The PDK used here is IHP SG13G2 with a modified .lib file: the timing, capacitance and power values were changed, while the .lef, .gds and wire RC files are unchanged. All results below are for the modified .lib, and differ from what the original PDK gives.

===== src/rtl/sys_bridge_n.sv =====
// CPU-to-peripheral bridge: decodes 16-byte device windows in one page, muxes read data,
// synchronises device interrupts (level or edge-latched) and flags unmapped accesses.
module sys_bridge_n #(
    parameter int unsigned     NDEV      = 2,
    parameter logic [23:0]     BASE      = 24'h00007F,
    parameter logic [NDEV-1:0] EDGE_MASK = {NDEV{1'b0}}
) (
    input  logic                 clk,
    input  logic                 rst_n,
    input  logic [31:2]          PrAddr,
    input  logic                 PrWe,
    input  logic                 PrRe,
    input  logic [31:0]          PrWD,
    output logic [31:0]          PrRD,
    input  logic [NDEV*32-1:0]   DEV_RD,
    output logic [3:2]           DEV_Addr,
    output logic [NDEV-1:0]      DEV_We,
    input  logic [NDEV-1:0]      IRQ,
    output logic [5:0]           HWInt
);

    localparam logic [3:0] WinRegs = 4'hF;
    localparam logic [3:0] NDevW   = 4'(NDEV);

    logic            page_hit;
    logic [3:0]      win;
    logic [1:0]      off;
    logic [NDEV-1:0] dev_hit;
    logic            ipend_sel;
    logic            err_sel;
    logic            access;
    logic            bad_win;
    logic            bad_reg;

    logic [NDEV-1:0] s1_q, s1_d;
    logic [NDEV-1:0] s2_q, s2_d;
    logic [NDEV-1:0] s3_q, s3_d;
    logic [NDEV-1:0] pend_q, pend_d;
    logic            err_q, err_d;
    logic [NDEV-1:0] rise;
    logic [NDEV-1:0] pend_clr;
    logic            err_set;
    logic            err_clr;

    assign page_hit  = (PrAddr[31:8] == BASE);
    assign win       = PrAddr[7:4];
    assign off       = PrAddr[3:2];
    assign DEV_Addr  = PrAddr[3:2];
    assign access    = PrWe | PrRe;
    assign ipend_sel = page_hit && (win == WinRegs) && (off == 2'd0);
    assign err_sel   = page_hit && (win == WinRegs) && (off == 2'd1);
    assign bad_win   = page_hit && (win >= NDevW) && (win != WinRegs);
    assign bad_reg   = page_hit && (win == WinRegs) && off[1];

    for (genvar i = 0; i < int'(NDEV); i++) begin : g_dev
        assign dev_hit[i] = page_hit && (win == 4'(i));
    end

    assign DEV_We = dev_hit & {NDEV{PrWe}};

    always_comb begin
        s1_d     = IRQ;
        s2_d     = s1_q;
        s3_d     = s2_q;
        // Only edge channels ever latch; level channels keep pend at 0.
        rise     = s2_q & ~s3_q & EDGE_MASK;
        pend_clr = (PrWe && ipend_sel) ? PrWD[NDEV-1:0] : '0;
        pend_d   = (pend_q & ~pend_clr) | rise;
        err_set  = access && (bad_win || bad_reg);
        err_clr  = PrWe && err_sel && PrWD[0];
        err_d    = (err_q & ~err_clr) | err_set;
    end

    always_ff @(posedge clk or negedge rst_n) begin
        if (!rst_n) begin
            s1_q   <= '0;
            s2_q   <= '0;
            s3_q   <= '0;
            pend_q <= '0;
            err_q  <= 1'b0;
        end else begin
            s1_q   <= s1_d;
            s2_q   <= s2_d;
            s3_q   <= s3_d;
            pend_q <= pend_d;
            err_q  <= err_d;
        end
    end

    for (genvar i = 0; i < 6; i++) begin : g_hwint
        if (i < int'(NDEV)) begin : g_used
            assign HWInt[i] = EDGE_MASK[i] ? pend_q[i] : s2_q[i];
        end else begin : g_tied
            assign HWInt[i] = 1'b0;
        end
    end

    always_comb begin
        PrRD = '0;
        for (int unsigned i = 0; i < NDEV; i++) begin
            if (dev_hit[i]) begin
                PrRD = DEV_RD[32*i +: 32];
            end
        end
        if (ipend_sel) begin
            PrRD = {26'b0, HWInt};
        end
        if (err_sel) begin
            PrRD = {31'b0, err_q};
        end
    end

    // Upper write-data bits only matter to devices, which take data directly from the CPU.
    logic unused_wd;
    assign unused_wd = ^PrWD[31:NDEV];

endmodule


===== config.mk =====
export PLATFORM = ihp-sg13g2
export DESIGN_NAME = sys_bridge_n
export DESIGN_NICKNAME = d
export VERILOG_FILES = /design/src/rtl/sys_bridge_n.sv
export SDC_FILE = /design/constraint.sdc
export NUM_CORES = 1
export LEC_CHECK = 0
export BUFFER_PORTS_ARGS = -buffer_cell sg13g2_buf_4
export CAP_MARGIN = 0
export CORE_MARGIN = 20
export CORE_UTILIZATION = 28
export CTS_BUF_LIST = sg13g2_buf_16
export DETAILED_ROUTE_END_ITERATION = 16
export LIB_FILES = /design/modified/sg13g2_stdcell_typ_1p20V_25C.lib
export PLACE_DENSITY = 0.79
export SYNTH_ARGS = -nofsm -noshare
export SYNTH_HDL_FRONTEND = slang
export SYNTH_SLANG_ARGS = --single-unit

===== constraint.sdc =====
create_clock -name clk -period 2.25 [get_ports clk]
set_input_delay 0.45 -clock clk [delete_from_list [all_inputs] [get_ports clk]]
set_output_delay 0.45 -clock clk [all_outputs]
set_load 0.05 [all_outputs]

===== ihp-sg13g2_excerpts/config.mk =====
# Excerpt of ihp-sg13g2/config.mk
# The design's config.mk overrides what is set with ?=.
export DONT_USE_CELLS += \
sg13g2_lgcp_1 \
sg13g2_sighold \
sg13g2_slgcp_1 \
sg13g2_dfrbp_2
export MIN_ROUTING_LAYER    ?= Metal2
export MAX_ROUTING_LAYER    ?= Metal5

===== ihp-sg13g2_excerpts/tech.lef =====
# Excerpt of ihp-sg13g2/lef/sg13g2_tech.lef
LAYER Metal2
  TYPE ROUTING ;
  DIRECTION VERTICAL ;
  PITCH 0.48 ;
  WIDTH 0.20 ;
END Metal2
LAYER Metal3
  TYPE ROUTING ;
  DIRECTION HORIZONTAL ;
  PITCH 0.42 ;
  WIDTH 0.20 ;
END Metal3
LAYER Metal4
  TYPE ROUTING ;
  DIRECTION VERTICAL ;
  PITCH 0.48 ;
  WIDTH 0.20 ;
END Metal4
LAYER Metal5
  TYPE ROUTING ;
  DIRECTION HORIZONTAL ;
  PITCH 0.42 ;
  WIDTH 0.20 ;
END Metal5
# Excerpt of ihp-sg13g2/lef/sg13g2_stdcell.lef
SITE CoreSite
  CLASS CORE ;
  SIZE 0.48 BY 3.78 ;
END CoreSite

===== ihp-sg13g2_excerpts/setRC.tcl =====
# Excerpt of ihp-sg13g2/setRC.tcl
# kohm/um and pF/um, for estimates until the routed wires are extracted.
set_layer_rc -layer Metal2 -resistance 2.53519E-03 -capacitance 1.69121E-04
set_layer_rc -layer Metal3 -resistance 1.54329E-03 -capacitance 1.82832E-04
set_layer_rc -layer Metal4 -resistance 6.31424E-04 -capacitance 1.66454E-04
set_layer_rc -layer Metal5 -resistance 6.84051E-04 -capacitance 8.57431E-05
set_wire_rc -signal -resistance 2.07259E-03 -capacitance 1.73072E-04
set_wire_rc -clock -resistance 2.48603E-03 -capacitance 1.44812E-04

===== ihp-sg13g2_excerpts/modified/cells.lib =====
/* modified .lib (not the original values) */
/* Excerpt of the modified library that the flow read. It holds, for a selection of cell families,
   the type with the most total area after synthesis of run 1. Some cells of the worst setup path
   after synthesis of run 1 are included. Delay tables are given for some arcs of that path, cut to
   the rows and columns near its slews and loads. The other tables are samples, cut to their first
   index points. Other cells, attributes and tables are omitted. */
/* /design/modified/sg13g2_stdcell_typ_1p20V_25C.lib (modified) */
library (sg13g2_stdcell_typ_1p20V_25C) {
  delay_model : table_lookup;
  capacitive_load_unit (1,pf);
  leakage_power_unit : "1pW";
  time_unit : "1ns";
  voltage_unit : "1V";
  nom_voltage : 1.2;
  power_lut_template (POWER_7x7ds1) {
    variable_1 : input_transition_time;
    variable_2 : total_output_net_capacitance;
  }
  lu_table_template (TIMING_DELAY_7x7ds1) {
    variable_1 : input_net_transition;
    variable_2 : total_output_net_capacitance;
  }
  cell (sg13g2_a21oi_1) {
    area : 9.072;
    cell_leakage_power : 223.23;
    pin (Y) {
      direction : "output";
      function : "!((A1*A2)+B1)";
      max_capacitance : 0.3;
      timing () {
        related_pin : "A1";
        timing_sense : negative_unate;
        timing_type : combinational;
        cell_rise (TIMING_DELAY_7x7ds1) {
          index_1 ("0.0186, 0.0966, 0.174");
          index_2 ("0.001, 0.0234, 0.039");
          values ( \
            "0.0483175, 0.184064, 0.276798", \
            "0.0748272, 0.217497, 0.310668", \
            "0.0893387, 0.245606, 0.339962" \
          );
        }
      }
      internal_power () {
        related_pin : "B1";
        rise_power (POWER_7x7ds1) {
          index_1 ("0.0186, 0.0966, 0.174");
          index_2 ("0.001, 0.0234");
          values ( \
            "0.00194021, 0.00232732", \
            "0.00188878, 0.00211201", \
            "0.00202201, 0.00204578" \
          );
        }
      }
    }
    pin (A1) {
      direction : "input";
      capacitance : 0.00232072;
    }
    pin (A2) {
      direction : "input";
      capacitance : 0.00234811;
    }
    pin (B1) {
      direction : "input";
      capacitance : 0.00221628;
    }
  }
  cell (sg13g2_and2_1) {
    area : 9.072;
    cell_leakage_power : 298.614;
    pin (X) {
      direction : "output";
      function : "(A*B)";
      max_capacitance : 0.3;
      timing () {
        related_pin : "A";
        timing_sense : positive_unate;
        timing_type : combinational;
        cell_rise (TIMING_DELAY_7x7ds1) {
          index_1 ("0.0186, 0.0966");
          index_2 ("0.001, 0.0234, 0.039");
          values ( \
            "0.0895016, 0.182361, 0.24136", \
            "0.132958, 0.227131, 0.286027" \
          );
        }
      }
      internal_power () {
        related_pin : "B";
        rise_power (POWER_7x7ds1) {
          index_1 ("0.0186, 0.0966, 0.174");
          index_2 ("0.001, 0.0234");
          values ( \
            "0.0108864, 0.0114471", \
            "0.0105429, 0.0110449", \
            "0.0104804, 0.0108988" \
          );
        }
      }
    }
    pin (A) {
      direction : "input";
      capacitance : 0.00239001;
    }
    pin (B) {
      direction : "input";
      capacitance : 0.00238395;
    }
  }
  cell (sg13g2_buf_1) {
    area : 7.2576;
    cell_leakage_power : 147.825;
    pin (X) {
      direction : "output";
      function : "A";
      max_capacitance : 0.3;
      timing () {
        related_pin : "A";
        timing_sense : positive_unate;
        timing_type : combinational;
        cell_rise (TIMING_DELAY_7x7ds1) {
          index_1 ("0.0186, 0.0966, 0.174");
          index_2 ("0.001, 0.0234");
          values ( \
            "0.0621261, 0.144144", \
            "0.103718, 0.186535", \
            "0.129735, 0.213474" \
          );
        }
      }
    }
    pin (A) {
      direction : "input";
      capacitance : 0.00167491;
    }
  }
  cell (sg13g2_dfrbpq_1) {
    area : 48.9888;
    cell_leakage_power : 745.353;
    pin (Q) {
      direction : "output";
      function : "IQ";
      max_capacitance : 0.3;
      timing () {
        related_pin : "CLK";
        timing_sense : non_unate;
        timing_type : rising_edge;
        cell_rise (TIMING_DELAY_7x7ds1) {
          index_1 ("0.0186, 0.0966");
          index_2 ("0.001, 0.0234, 0.039");
          values ( \
            "0.24541, 0.347843, 0.415849", \
            "0.304396, 0.407732, 0.47592" \
          );
        }
      }
    }
    pin (CLK) {
      direction : "input";
      capacitance : 0.00265889;
    }
    pin (D) {
      direction : "input";
      capacitance : 0.00136284;
    }
    pin (RESET_B) {
      direction : "input";
      capacitance : 0.00488319;
    }
    ff (IQ,IQN) {
      clear : "RESET_B'";
      clocked_on : "CLK";
      next_state : "D";
    }
  }
  cell (sg13g2_inv_1) {
    area : 5.4432;
    cell_leakage_power : 81.2741;
    pin (Y) {
      direction : "output";
      function : "!(A)";
      max_capacitance : 0.3;
      timing () {
        related_pin : "A";
        timing_sense : negative_unate;
        timing_type : combinational;
        cell_rise (TIMING_DELAY_7x7ds1) {
          index_1 ("0.0186, 0.0966");
          index_2 ("0.001, 0.0234, 0.039");
          values ( \
            "0.0277623, 0.114611, 0.172985", \
            "0.0537751, 0.171962, 0.232662" \
          );
        }
      }
    }
    pin (A) {
      direction : "input";
      capacitance : 0.00306817;
    }
  }
  cell (sg13g2_mux2_1) {
    area : 18.144;
    cell_leakage_power : 283.29;
    pin (X) {
      direction : "output";
      function : "(!S*A0)+(S*A1)";
      max_capacitance : 0.3;
      timing () {
        related_pin : "A0";
        timing_sense : positive_unate;
        timing_type : combinational;
        cell_rise (TIMING_DELAY_7x7ds1) {
          index_1 ("0.0186, 0.0966");
          index_2 ("0.001, 0.0234, 0.039");
          values ( \
            "0.112756, 0.213546, 0.276899", \
            "0.163441, 0.264706, 0.328197" \
          );
        }
      }
    }
    pin (A0) {
      direction : "input";
      capacitance : 0.00286397;
    }
    pin (A1) {
      direction : "input";
      capacitance : 0.00297115;
    }
    pin (S) {
      direction : "input";
      capacitance : 0.00520182;
    }
  }
  cell (sg13g2_nand2b_2) {
    area : 14.5152;
    pin (Y) {
      direction : "output";
      function : "!(!A_N*B)";
      max_capacitance : 0.6;
      timing () {
        related_pin : "A_N";
        timing_sense : positive_unate;
        timing_type : combinational;
        cell_fall (TIMING_DELAY_7x7ds1) {
          index_1 ("0.174, 0.3294, 0.6408");
          index_2 ("0.001, 0.0468, 0.078");
          values ( \
            "0.207955, 0.355692, 0.449284", \
            "0.262094, 0.413305, 0.506997", \
            "0.336396, 0.495915, 0.589767" \
          );
        }
      }
    }
    pin (A_N) {
      direction : "input";
      capacitance : 0.00193572;
    }
    pin (B) {
      direction : "input";
      capacitance : 0.00494178;
    }
  }
  cell (sg13g2_nand4_1) {
    area : 10.8864;
    cell_leakage_power : 195.048;
    pin (Y) {
      direction : "output";
      function : "!(A*B*C*D)";
      max_capacitance : 0.3;
      timing () {
        related_pin : "B";
        timing_sense : negative_unate;
        timing_type : combinational;
        cell_fall (TIMING_DELAY_7x7ds1) {
          index_1 ("0.0186, 0.0966, 0.174");
          index_2 ("0.001, 0.0234");
          values ( \
            "0.0997125, 0.348877", \
            "0.135946, 0.393715", \
            "0.16175, 0.436233" \
          );
        }
      }
    }
    pin (A) {
      direction : "input";
      capacitance : 0.00252651;
    }
    pin (B) {
      direction : "input";
      capacitance : 0.0026491;
    }
    pin (C) {
      direction : "input";
      capacitance : 0.00266558;
    }
    pin (D) {
      direction : "input";
      capacitance : 0.00263942;
    }
  }
  cell (sg13g2_nor2_2) {
    area : 10.8864;
    cell_leakage_power : 321.77;
    pin (Y) {
      direction : "output";
      function : "!(A+B)";
      max_capacitance : 0.3;
      internal_power () {
        related_pin : "B";
        rise_power (POWER_7x7ds1) {
          index_1 ("0.0186, 0.0966");
          index_2 ("0.001, 0.0234, 0.039");
          values ( \
            "0.00469679, 0.00559012, 0.0056997", \
            "0.00464342, 0.00496154, 0.00508609" \
          );
        }
      }
    }
    pin (A) {
      direction : "input";
      capacitance : 0.00441052;
    }
    pin (B) {
      direction : "input";
      capacitance : 0.00425928;
    }
  }
  cell (sg13g2_nor3_1) {
    area : 9.072;
    pin (Y) {
      direction : "output";
      function : "!(A+B+C)";
      max_capacitance : 0.3;
      timing () {
        related_pin : "C";
        timing_sense : negative_unate;
        timing_type : combinational;
        cell_rise (TIMING_DELAY_7x7ds1) {
          index_1 ("0.0966, 0.174, 0.3294");
          index_2 ("0.0234, 0.039, 0.0648");
          values ( \
            "0.456512, 0.675952, 1.03784", \
            "0.505035, 0.723974, 1.08622", \
            "0.600738, 0.826734, 1.18922" \
          );
        }
      }
    }
    pin (A) {
      direction : "input";
      capacitance : 0.00228834;
    }
    pin (B) {
      direction : "input";
      capacitance : 0.00229692;
    }
    pin (C) {
      direction : "input";
      capacitance : 0.00220306;
    }
  }
  cell (sg13g2_nor4_2) {
    area : 21.7728;
    pin (Y) {
      direction : "output";
      function : "!(A+B+C+D)";
      max_capacitance : 0.6;
      timing () {
        related_pin : "C";
        timing_sense : negative_unate;
        timing_type : combinational;
        cell_rise (TIMING_DELAY_7x7ds1) {
          index_1 ("0.0186, 0.0966");
          index_2 ("0.001, 0.0468");
          values ( \
            "0.146383, 0.58641", \
            "0.184264, 0.628206" \
          );
        }
      }
    }
    pin (A) {
      direction : "input";
      capacitance : 0.00437675;
    }
    pin (B) {
      direction : "input";
      capacitance : 0.00434504;
    }
    pin (C) {
      direction : "input";
      capacitance : 0.00431077;
    }
    pin (D) {
      direction : "input";
      capacitance : 0.00420582;
    }
  }
  cell (sg13g2_o21ai_1) {
    area : 9.072;
    cell_leakage_power : 262.145;
    pin (Y) {
      direction : "output";
      function : "!((A1+A2)*B1)";
      max_capacitance : 0.3;
      timing () {
        related_pin : "A1";
        timing_sense : negative_unate;
        timing_type : combinational;
        cell_rise (TIMING_DELAY_7x7ds1) {
          index_1 ("0.0186, 0.0966, 0.174");
          index_2 ("0.001, 0.0234, 0.039");
          values ( \
            "0.0735256, 0.24599, 0.364082", \
            "0.104883, 0.281635, 0.400039", \
            "0.125272, 0.312142, 0.430979" \
          );
        }
      }
    }
    pin (A1) {
      direction : "input";
      capacitance : 0.00337155;
    }
    pin (A2) {
      direction : "input";
      capacitance : 0.0033406;
    }
    pin (B1) {
      direction : "input";
      capacitance : 0.00320963;
    }
  }
  cell (sg13g2_or3_2) {
    area : 14.5152;
    cell_leakage_power : 187.424;
    pin (X) {
      direction : "output";
      function : "(A+B+C)";
      max_capacitance : 0.6;
    }
    pin (A) {
      direction : "input";
      capacitance : 0.00232712;
    }
    pin (B) {
      direction : "input";
      capacitance : 0.00226939;
    }
    pin (C) {
      direction : "input";
      capacitance : 0.00215704;
    }
  }
  cell (sg13g2_or4_1) {
    area : 14.5152;
    pin (X) {
      direction : "output";
      function : "(A+B+C+D)";
      max_capacitance : 0.3;
      timing () {
        related_pin : "A";
        timing_sense : positive_unate;
        timing_type : combinational;
        cell_fall (TIMING_DELAY_7x7ds1) {
          index_1 ("0.0186, 0.0966");
          index_2 ("0.001, 0.0234");
          values ( \
            "0.232906, 0.341615", \
            "0.265638, 0.37432" \
          );
        }
      }
    }
    pin (A) {
      direction : "input";
      capacitance : 0.00232906;
    }
    pin (B) {
      direction : "input";
      capacitance : 0.00224744;
    }
    pin (C) {
      direction : "input";
      capacitance : 0.00221795;
    }
    pin (D) {
      direction : "input";
      capacitance : 0.00214406;
    }
  }
  cell (sg13g2_tielo) {
    area : 7.2576;
    cell_leakage_power : 123.795;
    pin (L_LO) {
      direction : "output";
      function : "0";
    }
  }
}

(results with the modified .lib)
==> Word-level counts from Yosys, hierarchy flattened <==
Cells that the tools add are included.
W data, S select, Z words.
{ "word_totals": {"input_bits": 132, "word_cells": 32, "out_inout_bits": 42, "regBits": 5} }
{ "op_classes": {"bitwise_logic": 5, "reduce_logical": 14, "eq_ne": 5, "n_lt_le_gt_ge": 1, "muxes": 4} }
{ "op_table": {"columns": ["op", "n"], "rows": [
  ["$mux W32", 4],
  ["$eq A24 B7 Y1 const B", 1],
  ["$logic_and A1 B1 Y1", 11],
  ["$eq A4 B1 Y1 const B", 1],
  ["$eq A4 B4 Y1 const B", 1],
  ["$ge A4 B2 Y1 const B", 1],
  ["$logic_not A4 Y1", 1],
  ["$ne A4 B4 Y1 const B", 1],
  ["$and A2 B2 Y2", 1],
  ["$eq A2 B1 Y1 const B", 1],
  ["$logic_not A2 Y1", 1],
  ["$or A1 B1 Y1", 2],
  ["$and A1 B1 Y1", 1],
  ["$logic_or A1 B1 Y1", 1],
  ["$not A1 Y1", 1]
]} }

==> Longest topological paths before layout <==
Gate-level depths: netlist of run 1.
{ "logic_depth": {"ltp_word": 8, "depth_mapped": 6, "mapped_depth_nobuf": 5} }

==> Least setup slack after synthesis of run 1 <==
No wires, ideal clock.
{ "synth_timing": {"path_type": "input to output", "from": "input port PrAddr[27] (netlist name)", "to": "output port DEV_We[0]", "setup_slack_ps": -546, "arrival_time_ps": 2346, "stages": 5, "path_cell_list": "or4_1 nor4_2 nand4_1 nand2b_2 nor3_1"} }
{ "synth_via": {"elab_chain_len": 3} }
{ "synth_rtl": {"columns": ["item", "line", "source"], "rows": [
  ["from (decl)", "10", "input logic [31:2] PrAddr,"],
  ["$eq A24 B7 Y1", "45", "assign page_hit = (PrAddr[31:8] == BASE);"],
  ["$logic_and A1 B1 Y1", "56", "assign dev_hit[i] = page_hit && (win == 4'(i));"],
  ["$and A2 B2 Y2", "59", "assign DEV_We = dev_hit & {NDEV{PrWe}};"],
  ["to (decl)", "17", "output logic [NDEV-1:0] DEV_We,"]
]} }
Every way passes these cells.

==> Worst setup path after layout of run 1 <==
{ "layout_timing": {"from": "input port PrAddr[27] (netlist name)", "to": "output port PrRD[22]"} }
{ "layout_via": {"elab_chain_len": 6, "elab_cells_between_ends": 10, "classes_between": "eq/ne (1); mux (4); reduce/logical (5)"} }
{ "layout_rtl": {"columns": ["item", "line", "source"], "rows": [
  ["$eq A24 B7 Y1 *", "45", null],
  ["$logic_and A1 B1 Y1", "56", null],
  ["$mux W32 (2 in series)", "101", "if (dev_hit[i]) begin"],
  ["$mux W32", "105", "if (ipend_sel) begin"],
  ["$mux W32 *", "108", "if (err_sel) begin"],
  ["to (decl)", "14", "output logic [31:0] PrRD,"]
]} }
Mark *: on every way between the ends. The rest lies on a longest branch, timed or not.

==> The excerpt's cells in the synthesized netlist of run 1 <==
{ "synth_cell_usage": {"columns": ["lib_cell", "n", "total_area_um2"], "rows": [
  ["nor2_2", 30, 326.6],
  ["a21oi_1", 30, 272.2],
  ["and2_1", 30, 272.2],
  ["dfrbpq_1", 5, 244.9],
  ["buf_1", 13, 94.3],
  ["mux2_1", 3, 54.4],
  ["nor3_1", 4, 36.3],
  ["inv_1", 4, 21.8],
  ["nand4_1", 2, 21.8],
  ["nor4_2", 1, 21.8],
  ["nand2b_2", 1, 14.5],
  ["or3_2", 1, 14.5],
  ["or4_1", 1, 14.5],
  ["o21ai_1", 1, 9.1],
  ["tielo", 1, 7.3],
  ["other types (7)", 17, 203.1],
  ["all cells", 144, 1629.2]
]} }

==> Slew, load and delay along the worst setup path after synthesis of run 1 <==
No wires, ideal clock.
{ "synth_launch": {"path_type": "input to output", "input_arrival_ns": 0.4500} }
{ "synth_path_arcs": {"columns": ["lib_cell", "arc", "edges", "input_slew_ns", "fanout", "load_pF", "arc_delay_ns", "out_arrival_ns"], "rows": [
  ["or4_1", "A to X", "fall to fall", 0.0000, 1, 0.0043, 0.2411, 0.6911],
  ["nor4_2", "C to Y", "fall to rise", 0.0577, 1, 0.0027, 0.1821, 0.8732],
  ["nand4_1", "B to Y", "rise to fall", 0.1424, 5, 0.0122, 0.2847, 1.1579],
  ["nand2b_2", "A_N to Y", "fall to fall", 0.2593, 5, 0.0230, 0.3095, 1.4674],
  ["nor3_1", "C to Y", "fall to rise", 0.1742, 1, 0.0500, 0.8786, 2.3460]
]} }
{ "synth_capture": {"arrival_time_ns": 2.3460, "t_required_ns": 1.8000, "setup_slack_ns": -0.5460} }

(results with the modified .lib)
==> summary.md, run 1 <==
| Metric | Value |
|---|---|
| Status | `finished with violations` |
| Failing checks | `setup timing` |
| Critical path peak fanout | `7` |
| Die Width | `116.3 µm` |
| Final Critical Period | `2.550 ns` |
| Vias in the first global route | `1508` |
| CTS tree | `built` |
| Clock buffer depth | `2` |
| Post-synthesis sequential area ratio | `0.1503` |
| Worst skew pair latency | `0.14 ns` |
| Detailed Routing Iterations Pass 1 | `4` |
| CTS Buf Count | `3` |
| Pwr/cell area | `124.5 nW/µm²` |
| Die area | `13520 µm²` |
| Metal4 wire len | `156 µm` |
| First-pass GRT wire length | `12.41 mm` |
| Gr usage total | `0.08534` |
| Post-Syn Area | `1629 µm²` |
| Post-CTS Hold Fix Bufs | `0` |
| Hold EP | `s2_q[0]` |
| Antenna Violating Nets Remaining | `0` |
| Crit path largest cell delay | `0.30 ns` |
| Cells after synthesis | `144` |
| Hold depth | `0` |
| Most common cell after layout, fill and taps aside | `buf_4` |
| Reg power frac | `0.234` |
| Area grow syn2layout | `160.8%` |
| Setup crit end kind | `output pin` |
| CTS sink cnt | `5` |
| H-tree Lvls | `1` |
| DR DRC count | `0` |
| Int Power | `0.4364 mW` |
| Max_cap viols | `0` |
| Primary FF master, synth | `dfrbpq_1` |
| Core ar. | `5447 µm²` |
| Placement Setup Slack | `-0.3843 ns` |
| Yosys reg bits | `5` |
| FF-to-FF setup slack | `1.55 ns` |
| Delay-heaviest family, CP | `simple AND/OR/NAND/NOR gates` |
| Fin Clk Skew | `0.0004708 ns` |
| Nets | `434` |
| Worst endpoint required time | `1.80 ns` |
| Metal3 wire length | `3.678 mm` |
| Hold WC Path Type | `register to register` |
| Average wire per standard cell | `28.20 µm` |
| RD Place Congestion | `0.6349` |
| Final setup violation count | `32` |
| Buffers & Inverters on Critical Path | `4` |
| Critical path data arrival time | `2.10 ns` |
| CP Launch Type | `input pin` |
| Critical path class | `input pin to output pin` |
| Final Cycle Share | `1.133` |
| Total number of vias | `1392` |
| Most frequent cells in the layout | `buf_4 (111), buf_8 (33), nor2_2 (32)` |
| Switching pwr | `0.09242 mW` |
| Setup TNS | `-8.295 ns` |
| Antenna violations before repair | `0` |
| Cell Rows | `19` |
| Total power | `0.5290 mW` |
| Slew margin rel. | `0.8739` |
| Reg-to-reg endpoint | `err_q` |
| Syn. warnings | `1` |
| CTS root buf | `buf_16` |
| FF-to-FF Start | `err_q` |
| Gr ovfl total | `0` |
| # IOs | `174` |
| Die height | `116.3 µm` |
| Max-slew violation count | `0` |
| Leakage power | `225.8 nW` |
| N_taps | `0` |
| Post-layout instance area | `4249 µm²` |
| Port bufs | `138` |
| Largest net degree at the start of global routing | `9` |
| Vias/cell | `4.625` |
| Crit-path slowest cell | `nand2b_2` |
| Wirelength, routed | `8.487 mm` |
| Worst VDD drop | `2567 µV` |
| CP dominant cell by count | `buf_8` |
| Dominant cell type by area after synthesis | `nor2_2` |
| Number of library cell types mapped by synthesis | `22` |
| Path depth of the worst reg2reg path | `2` |
| Starting Density | `0.2991` |
| Antenna cell count | `0` |
| Post-DP HPWL | `7.293 mm` |
| Sw Share | `0.1747` |
| Worst Hold Launch | `s1_q[0]` |
| Synth top area cells | `nor2_2 (20%), a21oi_1 (17%), and2_1 (17%)` |
| Max-fanout violation count | `0` |
| Fraction of layout cells with a size suffix above 1 | `0.6213` |
| Post-route setup slack | `-0.2995 ns` |
| Clock power share | `0.447` |
| Final hold vios | `0` |
| Metal2 wire length | `4.653 mm` |
| RSZ-0062 raised after global routing | `yes` |
| Post-synth top area share | `0.2005` |
| Syn Area/Cell | `11.31 µm²` |
| Worst-Margin Slew | `0.3163 ns` |
| Iter 0 DRT Violations | `52` |
| Cell Chain, Critical Path | `buf_16 > or4_1 > nor4_2 > nand4_1 > nand2b_2 > buf_1 > buf_8 > nor2_2 > buf_8` |
| Hold slack | `0.3054 ns` |
| Fmax | `392.2 MHz` |
| Comb power frac | `0.319` |
| Clk pin slew, worst setup/hold paths | `0.02 ns` |
| Placed cell areas | `3652 µm²` |
power groups by stage:
stage | sequential (mW) | combinational [mW] | clock, mW
4_1_cts | 0.124 | 0.165 | 0.237
6_report | 0.124 | 0.169 | 0.237
5_1_grt | 0.124 | 0.182 | 0.241
3_5_place_dp | 0.124 | 0.164 | 0
3_3_place_gp | 0.124 | 0.160 | 0
2_1_floorplan | 0.127 | 0.0529 | 0
registers in the layout, summed over array words and instances (netlist names):
register / cells
s2_q: 2
s1_q: 2
err_q: 1
logic make-up (layout without fill, tap and decap cells):
kind of cell / Yosys count / count (layout) / share of synthesized area
and+or+nand+nor: 81 / 81 / 0.5045
AOI/OAI and AO/OA: 34 / 34 / 0.1926
buffers and inverters: 20 / 174 / 0.1147
DFF: 5 / 5 / 0.1503
muxes: 3 / 3 / 0.03341
other: 1 / 4 / 0.004455
per-layer routing:
| metal | vias to the layer above | GRT usage | share of wire |
|---|---|---|---|
| Metal5 | - | 0 | 0 |
| Metal4 | 0 | 0 | 0.018 |
| Metal3 | 17 | 0.1362 | 0.43 |
| Metal2 | 583 | 0.2146 | 0.55 |
| Metal1 | 792 | - | - |
worst register-to-register path, stage delays in order, from the launching register on:
cell      delay (ns)
dfrbpq_1        0.31
o21ai_1         0.07
a22oi_1         0.10
area by class of cell:
type,instances,area (µm²)
Timing Repair Buffer,166,2589
Multi-Input combinational cell,118,1223
Fill cell,250,1198
Sequential cell,5,244.9
Clock buffer,3,136.1
Tie cell,4,29.03
Inverter,4,21.77
Clock inverter,1,5.443
repair_timing:
item | in CTS | in global routing
setup buffers | 6 | 6
pin swaps | 4 | 4
endpoints found under the setup margin | 34 | 34
gates resized for setup | 36 | 21
worst max path at each step:
stage                     from         to  slack, ns  cells past startpoint
CTS                 PrAddr[27]  DEV_We[1]      -0.33                      8
global placement    PrAddr[27]    PrRD[4]      -0.28                      8
global route        PrAddr[27]   PrRD[30]      -0.43                      9
detailed placement  PrAddr[27]    PrRD[4]      -0.38                      8
finish              PrAddr[27]   PrRD[22]      -0.30                      9
floorplan           PrAddr[27]  DEV_We[0]      -0.21                      5
per-stage QoR:
step / util / instances
2_1_floorplan: - / 147
3_3_place_gp: 0.6706 / 289
3_5_place_dp: 0.6706 / 289
4_1_cts: 0.7582 / 299
5_1_grt: 0.7801 / 301
6_report: 0.7801 / 301
synth_stat cells (2+ instances only):
library cell	number
a21oi_1	30
a22oi_1	3
and2_1	30
buf_1	13
buf_8	3
dfrbpq_1	5
inv_1	4
mux2_1	3
nand2b_1	2
nand3_1	2
nand4_1	2
nor2_1	3
nor2_2	30
nor3_1	4
nor4_1	3
(Power assumes the default switching activity.)
==> run 2: changes to the inputs <==
Settings changed: REMOVE_ABC_BUFFERS set to 1.
(results with the modified .lib)
==> summary.md, run 2 (synthesis results as in run 1) <==
| Metric | Value |
|---|---|
| Starting Density | `0.2991` |
| Hold depth | `0` |
| Critical path peak fanout | `7` |
| Die Width | `116.3 µm` |
| Path depth of the worst reg2reg path | `2` |
| FF-to-FF setup slack | `1.60 ns` |
| Iter 0 DRT Violations | `62` |
| # IOs | `174` |
| CTS root buf | `buf_16` |
| CP startpoint | `PrAddr[27]` |
| N_taps | `0` |
| GRT Max-Usage Layer | `Metal2` |
| Leakage power | `233.3 nW` |
| Status | `finished with violations` |
| Post-layout instance area | `3977 µm²` |
| Vias in the first global route | `1518` |
| RSZ-0062 raised after global routing | `yes` |
| Top flop regs | `s1_q x2, s2_q x2, err_q x1` |
| Total number of vias | `1428` |
| Final hold vios | `0` |
| Most frequent cells in the layout | `buf_4 (130), nor2_2 (32), and2_1 (30), a21oi_1 (30), buf_1 (17)` |
| Area grow syn2layout | `144.1%` |
| Metal4 GRT Util | `0` |
| Reg-to-reg endpoint | `err_q` |
| Fin Clk Skew | `0.0005876 ns` |
| Critical path class | `input pin to output pin` |
| RD Place Congestion | `0.6340` |
| CTS Buf Count | `3` |
| Detailed Routing Iterations Pass 1 | `4` |
| FF-to-FF Start | `err_q` |
| Largest net degree at the start of global routing | `9` |
| CTS tree | `built` |
| Cell Rows | `19` |
| Antenna Violating Nets Remaining | `0` |
| Vias/cell | `4.808` |
| Final setup violation count | `32` |
| Final Critical Period | `2.485 ns` |
| Port bufs | `138` |
| Critical path data arrival time | `2.03 ns` |
| Core ar. | `5447 µm²` |
| Max-slew violation count | `0` |
| Antenna cell count | `0` |
| Pwr/cell area | `132.4 nW/µm²` |
| DR DRC count | `0` |
| First-pass GRT wire length | `11.76 mm` |
| Worst VDD drop | `2161 µV` |
| Slew margin rel. | `0.8681` |
| Max_cap viols | `0` |
| Die area | `13520 µm²` |
| Worst-Margin Slew | `0.3308 ns` |
| Gr ovfl total | `0` |
| Fmax | `402.5 MHz` |
| Post-CTS Hold Fix Bufs | `0` |
| Most common cell after layout, fill and taps aside | `buf_4` |
| Max-fanout violation count | `0` |
| Filler instances | `298` |
| Wirelength, routed | `8.139 mm` |
| Post-route setup slack | `-0.2347 ns` |
| Grt Metal3 use | `0.1164` |
| Clk pin slew, worst setup/hold paths | `0.02 ns` |
| Worst setup endpoint | `PrRD[16]` |
| Failing checks | `setup timing` |
| H-tree Lvls | `1` |
| CTS sink cnt | `5` |
| Gr usage total | `0.08092` |
| Finished Core Util | `0.7302` |
| Clock buffer depth | `2` |
| Hold WC Path Type | `register to register` |
| Worst endpoint required time | `1.80 ns` |
| Final Cycle Share | `1.104` |
| Die height | `116.3 µm` |
| Setup crit end kind | `output pin` |
| Average wire per standard cell | `27.40 µm` |
| Fraction of layout cells with a size suffix above 1 | `0.6229` |
| Hold slack | `0.3151 ns` |
| Post-DP HPWL | `7.427 mm` |
| Worst skew pair latency | `0.15 ns` |
| Nets | `430` |
| Placed cell areas | `3638 µm²` |
| Antenna violations before repair | `0` |
| GR Layer Usage Metal2 | `0.2206` |
| CP Launch Type | `input pin` |
[run 2: cell count changes in the layout (fill, tap and decap cells not counted)]
cell    delta
buf_8     -23
buf_4     +19
buf_2      +3
nor4_2     -1
buf_1      -3
nor4_1     +1
[run 2: cell type report]
cell class | instances | area, µm² | share of cell area
Clock inverter | 1 | 5.443 | 0.001369
Multi-Input combinational cell | 118 | 1212 | 0.3047
Sequential cell | 5 | 244.9 | 0.06159
Inverter | 4 | 21.77 | 0.005474
Tie cell | 4 | 29.03 | 0.007299
Clock buffer | 3 | 136.1 | 0.03422
Timing Repair Buffer | 162 | 2328 | 0.5853
[run 2: power by group]
group	total [mW]	switching, mW	internal [mW]
clock	0.236	0.0353	0.200
sequential	0.124	0.00189	0.122
combinational	0.167	0.0517	0.115
total	0.527	0.0889	0.437
[run 2: through the flow]
step           std cells  setup TNS (ns)  setup slack (ns)  power [mW]
2_1_floorplan        131          -20.09            -1.171      0.1697
3_5_place_dp         289          -9.141           -0.3590      0.2875
3_3_place_gp         289          -8.814           -0.3171      0.2844
5_1_grt              297          -10.59           -0.3607      0.5469
6_report             297          -6.541           -0.2347      0.5265
4_1_cts              295          -7.390           -0.2600      0.5264
[run 2: how the worst min path moves through the flow]
stage	start	end
finish	s1_q[0]	s2_q[0]
global route	s1_q[0]	s2_q[0]
CTS	s1_q[0]	s2_q[0]
detailed placement	s1_q[0]	s2_q[0]
global placement	s1_q[1]	s2_q[1]
floorplan	s1_q[0]	s2_q[0]
[run 2: timing repair]
item                                    in CTS  in global routing
setup buffers                                2                  2
gates resized for setup                     11                 12
endpoints found under the setup margin      32                 33
endpoints found under the hold margin        0                  0
pin swaps                                    0                  4
[run 2: per-layer routing]
layer	share of wire	routed length [µm]
Metal3	0.40	3258
Metal2	0.59	4803
Metal4	0.0096	78
Metal5	0	0
[run 2: worst max-delay path, cell delays in order]
cell and delay (ns):
buf_16 0.07, or4_1 0.25, nor4_2 0.20, nand4_1 0.24, nand2b_2 0.31, buf_2 0.18
buf_1 0.09, nor2_2 0.10, buf_8 0.14
==> run 3: changes to the inputs <==
--- a/config.mk
+++ b/config.mk
@@ -14,4 +14,4 @@
 export LIB_FILES = /design/modified/sg13g2_stdcell_typ_1p20V_25C.lib
+export MAX_ROUTING_LAYER = Metal4
 export PLACE_DENSITY = 0.79
-export REMOVE_ABC_BUFFERS = 1
 export SYNTH_ARGS = -nofsm -noshare
==> constraint.sdc (replaced) <==
create_clock -name clk -period 2.25 [get_ports clk]
set_input_delay 0.1125 -clock clk [delete_from_list [all_inputs] [get_ports clk]]
set_output_delay 0.1125 -clock clk [all_outputs]
set_load 0.05 [all_outputs]
(results with the modified .lib)
==> summary.md, run 3 (synthesis results as in run 1) <==
| Metric | Value |
|---|---|
| CTS tree | `built` |
| Critical path class | `input pin to output pin` |
| Status | `complete, no violations` |
| Leakage power | `249.2 nW` |
| Fin Clk Skew | `0.00004556 ns` |
| CTS Buf Count | `3` |
| Clk pin slew, worst setup/hold paths | `0.02 ns` |
| Inst Count DP | `286` |
| Final setup violation count | `0` |
| Max_cap viols | `0` |
| Metal3 wire length | `3.374 mm` |
| Post-DP HPWL | `6.987 mm` |
| Post-layout instance area | `3754 µm²` |
| Die Width | `116.3 µm` |
| Final Cycle Share | `0.8376` |
| Post-CTS Hold Fix Bufs | `0` |
| Hold WC Path Type | `input pin to register` |
| Worst-Margin Slew | `0.4218 ns` |
| Vias in the first global route | `1427` |
| N_taps | `0` |
| Setup crit end kind | `output pin` |
| Clock buffer depth | `2` |
| # IOs | `174` |
| Die area | `13520 µm²` |
| CP Launch Type | `input pin` |
| Max-slew violation count | `0` |
| Gr ovfl total | `0` |
| Total number of vias | `1349` |
| Path depth of the worst reg2reg path | `2` |
| Max-fanout violation count | `0` |
| Antenna cell count | `0` |
| Antenna Violating Nets Remaining | `0` |
| Post_cts resized | `0` |
| Cell Rows | `19` |
| Port bufs | `138` |
| Metal4 wire len | `21 µm` |
| Worst VDD drop | `2741 µV` |
| Worst endpoint required time | `2.14 ns` |
| DR DRC count | `0` |
| H-tree Lvls | `1` |
| Critical path data arrival time | `1.77 ns` |
| Detailed Routing Iterations Pass 1 | `4` |
| Core ar. | `5447 µm²` |
| Vias/cell | `4.652` |
| RSZ-0062 raised after global routing | `no` |
| Gr usage total | `0.1064` |
| CTS root buf | `buf_16` |
| Filler instances | `318` |
| Filler-free cell count of the finished design | `290` |
| Starting Density | `0.2991` |
| Worst skew pair latency | `0.14 ns` |
| Top flop regs | `s1_q x2, s2_q x2, err_q x1` |
| RD Place Congestion | `0.7872` |
| Die height | `116.3 µm` |
| Largest net degree at the start of global routing | `9` |
| Most frequent cells in the layout | `buf_4 (138), and2_1 (30), a21oi_1 (30), nor2_2 (30), buf_1 (17)` |
| Slew margin rel. | `0.8318` |
| Metal2 wire length | `4.179 mm` |
| Pwr/cell area | `138.7 nW/µm²` |
| Average wire per standard cell | `26.12 µm` |
| Hold depth | `1` |
| Fmax | `530.6 MHz` |
| Final Critical Period | `1.885 ns` |
| Placed cell areas | `3612 µm²` |
| Final hold vios | `0` |
| Critical path peak fanout | `8` |
| Post-CTS setup repair buffer count | `0` |
| CTS sink cnt | `5` |
| Area grow syn2layout | `130.4%` |
| Antenna violations before repair | `0` |
| Nets | `423` |
| First-pass GRT wire length | `10.99 mm` |
| Setup TNS | `0 ns` |
| Wirelength, routed | `7.575 mm` |
| Iter 0 DRT Violations | `44` |
| Fraction of layout cells with a size suffix above 1 | `0.6000` |
| Most common cell after layout, fill and taps aside | `buf_4` |
| Hold slack | `0.08911 ns` |
==> run 3: metal layers <==
layer	vias up	track usage	share of wire
Metal5	-	-	0
Metal4	0	0	0.0028
Metal3	10	0.1229	0.45
Metal2	574	0.1906	0.55
Metal1	765	-	-
==> run 3: area by class of cell <==
cell class	instances	area (µm²)	share of cell area
repair buffers	155	2126	0.5665
multi-input cells	118	1190	0.3171
flip-flops and latches	5	244.9	0.06525
clock buffers	3	136.1	0.03625
tie cells	4	29.03	0.007733
inverters	4	21.77	0.005800
clock inverters	1	5.443	0.001450
==> run 3: final timing paths <==
check	start	to	slack (ns)
max	PrAddr[27]	PrRD[17]	0.37
min	IRQ[0]	s1_q[0]	0.09
max reg2reg	err_q	err_q	1.59
min reg2reg	s1_q[1]	s2_q[1]	0.31
max in group asynchronous	rst_n	err_q	1.97
min in group asynchronous	rst_n	s1_q[0]	0.25
==> run 3: power breakdown <==
part | internal [mW] | switching, mW
sequential | 0.122 | 0.00171
clock | 0.200 | 0.0358
combinational | 0.111 | 0.0497
==> run 3: through the flow <==
stage	utilization	worst slack (ns)	power [mW]
CTS	0.6892	0.3403	0.5228
floorplan	-	0.1290	0.1794
finish	0.6892	0.3654	0.5208
detailed placement	0.6632	0.3533	0.2858
global placement	0.6632	0.3706	0.2835
global route	0.6892	0.1490	0.5405
==> run 3: worst max-delay path, cell delays in order <==
cell and delay (ns):
buf_4 0.07, or4_1 0.26, nor4_2 0.19, nand4_1 0.21, nand2b_2 0.32, buf_1 0.28
nor2_2 0.14, buf_4 0.19
